File: src/rtl/proc_pkg.sv
// Shared types for the Proc sequencer: FSM states, opcode encodings, op classes.
package proc_pkg;

  typedef enum logic [2:0] {
    ST_FETCH, ST_DECODE, ST_EXEC, ST_MEM, ST_MUL_WAIT, ST_WB, ST_TRAP
  } state_e;

  localparam logic [6:0] OPC_ALU    = 7'h00;
  localparam logic [6:0] OPC_MUL    = 7'h02;
  localparam logic [6:0] OPC_LOAD   = 7'h10;
  localparam logic [6:0] OPC_STORE  = 7'h11;
  localparam logic [6:0] OPC_BRANCH = 7'h30;

  typedef enum logic [2:0] {
    OP_ALU, OP_MUL, OP_LOAD, OP_STORE, OP_BRANCH, OP_ILL
  } op_e;

  function automatic op_e op_class(input logic [6:0] opc);
    case (opc)
      OPC_ALU:    return OP_ALU;
      OPC_MUL:    return OP_MUL;
      OPC_LOAD:   return OP_LOAD;
      OPC_STORE:  return OP_STORE;
      OPC_BRANCH: return OP_BRANCH;
      default:    return OP_ILL;
    endcase
  endfunction

endpackage

File: src/rtl/proc_wait_timer.sv
// Wait-cycle counter for memory handshakes; expired flags the miss that reaches LIMIT.
module proc_wait_timer #(
  parameter int LIMIT = 16
) (
  input  logic clk,
  input  logic rst_n,
  input  logic clr,
  input  logic cnt,
  output logic expired
);
  localparam int CW = $clog2(LIMIT + 1);

  logic [CW-1:0] cnt_q, cnt_d;

  always_comb begin
    cnt_d = cnt_q;
    if (clr)
      cnt_d = '0;
    else if (cnt && cnt_q != CW'(LIMIT))
      cnt_d = cnt_q + CW'(1);
  end

  // Fires in the cycle whose miss would make the count reach LIMIT, so a
  // valid arriving in that same cycle still wins.
  assign expired = cnt && (cnt_q == CW'(LIMIT - 1));

  always_ff @(posedge clk or negedge rst_n) begin
    if (!rst_n) cnt_q <= '0;
    else        cnt_q <= cnt_d;
  end

endmodule

File: src/rtl/proc_seq_ctrl.sv
// Multi-cycle Proc sequencer: fetch/decode/exec/mem/mul/write-back FSM, owns PC, IR,
// retired-instruction count, and a sticky trap on illegal op, bad branch or memory timeout.
module proc_seq_ctrl
  import proc_pkg::*;
#(
  parameter int              PC_W        = 32,
  parameter logic [PC_W-1:0] RESET_PC    = 32'h1000,
  parameter int              MEM_TIMEOUT = 16
) (
  input  logic            clk,
  input  logic            reset,
  output logic            imem_req,
  output logic [PC_W-1:0] imem_addr,
  input  logic            imem_valid,
  input  logic [31:0]     imem_rdata,
  output logic [31:0]     ir_out,
  output logic            dmem_req,
  output logic            dmem_we,
  input  logic            dmem_valid,
  output logic            mul_start,
  input  logic            mul_done,
  input  logic            br_taken,
  input  logic [PC_W-1:0] br_target,
  output logic            rf_we,
  output logic            y_sel,
  output logic [PC_W-1:0] pc,
  output logic            retire,
  output logic [31:0]     instret,
  output logic            trap
);

  state_e          st_q, st_d;
  logic [PC_W-1:0] pc_q, pc_d, pc_inc;
  logic [31:0]     ir_q, ir_d;
  logic [31:0]     instret_q, instret_d;
  logic            imem_req_q, imem_req_d;
  logic            dmem_req_q, dmem_req_d;
  logic            dmem_we_q, dmem_we_d;
  logic            mul_start_q, mul_start_d;
  logic            rf_we_q, rf_we_d;
  logic            y_sel_q, y_sel_d;
  logic            retire_q, retire_d;
  logic            trap_q, trap_d;
  logic            tmr_clr, tmr_cnt, tmr_exp;
  op_e             op;

  assign op     = op_class(ir_q[31:25]);
  assign pc_inc = pc_q + PC_W'(4);

  // Counting only while the request is actually on the bus keeps the
  // post-reset idle FETCH cycle out of the timeout budget.
  assign tmr_cnt = (st_q == ST_FETCH && imem_req_q && !imem_valid) ||
                   (st_q == ST_MEM   && dmem_req_q && !dmem_valid);
  assign tmr_clr = (st_d != st_q);

  proc_wait_timer #(.LIMIT(MEM_TIMEOUT)) u_timer (
    .clk     (clk),
    .rst_n   (reset),
    .clr     (tmr_clr),
    .cnt     (tmr_cnt),
    .expired (tmr_exp)
  );

  always_comb begin
    st_d      = st_q;
    pc_d      = pc_q;
    ir_d      = ir_q;
    instret_d = instret_q;
    retire_d  = 1'b0;
    case (st_q)
      ST_FETCH: begin
        if (imem_req_q && imem_valid) begin
          ir_d = imem_rdata;
          st_d = ST_DECODE;
        end else if (tmr_exp) begin
          st_d = ST_TRAP;
        end
      end
      ST_DECODE: st_d = (op == OP_ILL) ? ST_TRAP : ST_EXEC;
      ST_EXEC: begin
        case (op)
          OP_ALU:            st_d = ST_WB;
          OP_LOAD, OP_STORE: st_d = ST_MEM;
          OP_MUL:            st_d = ST_MUL_WAIT;
          OP_BRANCH: begin
            if (br_taken && br_target[1:0] != 2'b00) begin
              st_d = ST_TRAP;
            end else begin
              pc_d      = br_taken ? br_target : pc_inc;
              retire_d  = 1'b1;
              instret_d = instret_q + 32'd1;
              st_d      = ST_FETCH;
            end
          end
          default:           st_d = ST_TRAP;
        endcase
      end
      ST_MEM: begin
        if (dmem_req_q && dmem_valid) begin
          if (op == OP_STORE) begin
            pc_d      = pc_inc;
            retire_d  = 1'b1;
            instret_d = instret_q + 32'd1;
            st_d      = ST_FETCH;
          end else begin
            st_d = ST_WB;
          end
        end else if (tmr_exp) begin
          st_d = ST_TRAP;
        end
      end
      ST_MUL_WAIT: if (mul_done) st_d = ST_WB;
      ST_WB: begin
        pc_d      = pc_inc;
        retire_d  = 1'b1;
        instret_d = instret_q + 32'd1;
        st_d      = ST_FETCH;
      end
      default: st_d = ST_TRAP;
    endcase

    // Outputs are registered from the next state so they line up with it.
    imem_req_d  = (st_d == ST_FETCH);
    dmem_req_d  = (st_d == ST_MEM);
    dmem_we_d   = (st_d == ST_MEM) && (op == OP_STORE);
    mul_start_d = (st_d == ST_EXEC) && (op == OP_MUL);
    rf_we_d     = (st_d == ST_WB);
    y_sel_d     = (st_d == ST_WB) && (op != OP_ALU);
    trap_d      = (st_d == ST_TRAP);
  end

  always_ff @(posedge clk or negedge reset) begin
    if (!reset) begin
      st_q        <= ST_FETCH;
      pc_q        <= RESET_PC;
      ir_q        <= '0;
      instret_q   <= '0;
      imem_req_q  <= 1'b0;
      dmem_req_q  <= 1'b0;
      dmem_we_q   <= 1'b0;
      mul_start_q <= 1'b0;
      rf_we_q     <= 1'b0;
      y_sel_q     <= 1'b0;
      retire_q    <= 1'b0;
      trap_q      <= 1'b0;
    end else begin
      st_q        <= st_d;
      pc_q        <= pc_d;
      ir_q        <= ir_d;
      instret_q   <= instret_d;
      imem_req_q  <= imem_req_d;
      dmem_req_q  <= dmem_req_d;
      dmem_we_q   <= dmem_we_d;
      mul_start_q <= mul_start_d;
      rf_we_q     <= rf_we_d;
      y_sel_q     <= y_sel_d;
      retire_q    <= retire_d;
      trap_q      <= trap_d;
    end
  end

  assign imem_req  = imem_req_q;
  assign imem_addr = pc_q;
  assign ir_out    = ir_q;
  assign dmem_req  = dmem_req_q;
  assign dmem_we   = dmem_we_q;
  assign mul_start = mul_start_q;
  assign rf_we     = rf_we_q;
  assign y_sel     = y_sel_q;
  assign pc        = pc_q;
  assign retire    = retire_q;
  assign instret   = instret_q;
  assign trap      = trap_q;

endmodule
File: config.mk
export PLATFORM = ihp-sg13g2
export DESIGN_NAME = proc_seq_ctrl
export DESIGN_NICKNAME = d
export VERILOG_FILES = /design/src/rtl/proc_pkg.sv /design/src/rtl/proc_wait_timer.sv /design/src/rtl/proc_seq_ctrl.sv
export SDC_FILE = /design/constraint.sdc
export NUM_CORES = 1
export LEC_CHECK = 0
export BUFFER_PORTS_ARGS = -buffer_cell sg13g2_buf_1
export CORE_MARGIN = 18
export CORE_UTILIZATION = 25
export CTS_CLUSTER_DIAMETER = 120
export CTS_CLUSTER_SIZE = 6
export DETAILED_ROUTE_END_ITERATION = 10
export PLACE_DENSITY = 0.46
export SLEW_MARGIN = 40
export SYNTH_ARGS = -nofsm -noshare
export SYNTH_HDL_FRONTEND = slang
export SYNTH_SLANG_ARGS = --single-unit
File: constraint.sdc
create_clock -name clk -period 1.4 [get_ports clk]
set_clock_uncertainty 0.1 [all_clocks]
set_input_delay 0.14 -clock clk [delete_from_list [all_inputs] [get_ports clk]]
set_output_delay 0.14 -clock clk [all_outputs]
set_load 0.02 [all_outputs]
==> results.toml <==
[logic_synthesis]
syn_avg_cell_area_sq_um = 17.5
synth.largest_area_cell = "dfrbpq_1"
synthCells = 587
synth-seq-cells = 112
netlist_area_before_placement_sq_um = 10300
synth.distinct_cells = 35
seq_area_frac_synth = 0.533
synth_top_flop_cell = "dfrbpq_1"
synthDominantCellAreaShare = 0.533
yosys_warnings = 1
synth_top_cells_by_area = "dfrbpq_1 53%, mux2_1 5.6%, o21ai_1 4.4%"
synth_nets = 657

[placed_design]
gp_congestion = 0.588
placed_area_sq_um = 12900
port_buffer_cells = 205
dpl_worst_slack_ns = -0.0982
detailedPlacementHpwl_um = 21300

[global_routing]
grt.metal4_usage = 0
antenna_violations_before_repair = 0
global_route.usage.metal2 = 0.149
metal3_usage = 0.105
busiest_layer = "Metal2"
grtUsageTotal = 0.0623
grt-ovfl-total = 0
grt_start_max_net_pins = 17
grt_pass1_wl_um = 41000
grt_pass1_vias = 5869

[timing]
drv_fanout = 1
post-route-worst-setup-slack_ns = -0.0501
max-slew-margin-rel = 0.906
post-route-min-period_ns = 1.45
finalSetupViolCount = 28
grt_setup_unrepaired = "true"
least_margin_pin_slew_ns = 0.236
setup_tns_final_ns = -0.413
minimum_hold_slack_ns = 0.0229
maxClockFrequency_mhz = 690
final_min_period_over_clock_period = 1.04
slew_violations = 0
timing_hold_violations_final = 0

[floorplanning]
tap_cells = 0
floorplan.die_area_sq_um = 57100
die_width_um = 239
rows = 53
die-height_um = 239
core-area_sq_um = 40600
initial_utilization = 0.254
design.portCount = 206

[min_path]
min_delay_path_depth = 3
hp-class = "in -> reg"
whs_endpoint = "imem_addr[23]$_DFFE_PN0P_"
timing.hold.worst.start = "br_target[23]"

[route]
routed_wire_length_per_instance_um = 26.6
drt_iter0_drc = 253
drt_pass1_iterations = 4
wirelength_um = 27300
postRouteAntennaNets = 0
via_count = 5477
route.detailed.drc = 0
detail_route.vias_per_cell = 5.33

[layout]
share_of_post_route_cells_with_drive_strength_above_1 = 0.132
layout.cells.most_common = "buf_1"
nets_finish = 1084
areaGrowthSynthToFinish_pct = 48.1
antenna_cells = 0
most_frequent_cells_in_the_layout = "382 x buf_1, 100 x dfrbpq_1, 52 x dlygate4sd3_1"
final_design_area_no_fill_sq_um = 15200

[power_and_ir_drop]
worst_ir_drop_vdd_uv = 10100
p_per_area_nw_per_um2 = 484
power.static_leakage_nw = 1680

[clocking]
clk_latency_ns = 0.30
worst_setup_hold_path_clk_slew_ns = 0.03
h-tree-depth = 4
cts-root-to-sink-buffers = 2
cts_tree = "done"
number_of_buffers_inserted_during_clock_tree_synthesis = 17
cts-root-buf = "buf_8"
cts_num_sinks = 112

[setup_path]
slowest_delay_ns = 0.24
timing.critical_path.mode_cell = "nor4_2"
crit_path_cell_trace = "or4_1 > buf_1 > nor3_2 > nor4_2 > nor4_2 > a21oi_2 > nor4_2"
rr_worst_depth = 7
timing.rr.end = "u_timer.cnt_q[1]$_DFFE_PN0P_"
worst-path-max-fanout = 5
worst-path-buf-inv = 1
worst-setup-path-type = "reg -> reg"
worst-endpoint-arrival_ns = 1.52
critical_path_required_time_ns = 1.47
critical_path.top_delay_family = "simple AND/OR/NAND/NOR gates"
crit_path_end_kind = "flop"
worstReg2RegStart = "ir_out[28]$_DFFE_PN0P_"
crit_path_top_delay_cell = "or4_1"
r2r_slack_ns = -0.05
timing.critical_path.from_type = "flop"

[flow_run]
drv_cap = 0

[outcome]
outcome = "finished, violations left"
failing_checks = "fanout limit, setup timing"
-- worst max-delay path by stage --
stage	start	end	slack (ns)	cells past startpoint
global route	imem_addr[6]$_DFFE_PN0P_	imem_addr[26]$_DFFE_PN0P_	-0.18	7
global placement	ir_out[27]$_DFFE_PN0P_	instret[26]$_DFFE_PN0P_	-0.08	8
CTS	ir_out[28]$_DFFE_PN0P_	instret[21]$_DFFE_PN0P_	-0.05	8
detailed placement	br_target[0]	instret[26]$_DFFE_PN0P_	-0.1	9
finish	ir_out[28]$_DFFE_PN0P_	u_timer.cnt_q[1]$_DFFE_PN0P_	-0.05	7
floorplan	ir_out[25]$_DFFE_PN0P_	instret[21]$_DFFE_PN0P_	-0.03	7
-- metal layers --
layer / share of wire / wire (um)
Metal5: 0 / 0
Metal3: 0.47 / 12800
Metal4: 0.0034 / 94
Metal2: 0.53 / 14400
-- area by class of cell --
class,instances,area (sq um)
multi-input cells,391,4440
clock buffers,32,858
fillers,2567,25300
inverters,20,116
flip-flops and latches,112,5510
repair buffers,472,4320
-- worst register-to-register path, stage delays in order (launching register included) --
cell and delay (ns):
dfrbpq_2 0.20, or4_1 0.24, buf_1 0.09, nor3_2 0.09, nor4_2 0.07, nor4_2 0.21
a21oi_2 0.20, nor4_2 0.13
-- synthesized netlist by cell type (16+ instances only) --
library cell,n
dfrbpq_1,112
buf_1,56
o21ai_1,50
nand2_1,41
a21oi_1,38
mux2_1,32
nand3_1,28
xnor2_1,26
nor2_1,25
inv_1,20
nand4_1,20
nor3_1,18
and2_1,16
-- timing repair --
item                                    CTS  global route
setup buffers                            12            25
pin swaps                                28            45
endpoints found under the setup margin   62           103
resized for setup                        19            49
endpoints found under the hold margin    52             0
hold buffers                             52             0
-- flip-flops by register name, indices dropped and copies added, names as in the netlist, 3 cells and up --
name,flops
ir_out,32
imem_addr,32
instret,32
st_q,3
u_timer.cnt_q,5
-- metrics by stage --
step | util | cells | power (mW)
6_report | 0.376 | 1027 | 7.38
5_1_grt | 0.376 | 1027 | 7.59
4_1_cts | 0.364 | 1003 | 7.47
3_5_place_dp | 0.318 | 907 | 4.51
3_3_place_gp | 0.318 | 907 | 4.51
2_1_floorplan | - | 587 | 4.36
-- cell families (layout without fill, tap and decap cells) --
family / Yosys count / in the layout / share of synthesized area
AOI/OAI and AO/OA: 112 / 112 / 0.106
and+or+nand+nor: 211 / 211 / 0.193
xor gates and xnor gates: 36 / 36 / 0.0508
muxes: 32 / 32 / 0.0564
buffers and inverters: 84 / 524 / 0.0610
DFF: 112 / 112 / 0.533
-- power by group --
| part | internal (mW) | switching, mW |
|---|---|---|
| clock | 1.83 | 0.982 |
| combinational | 0.164 | 0.123 |
| sequential | 4.28 | 0 |
| total | 6.27 | 1.11 |
Note: power is estimated with default switching activity, not from simulation.
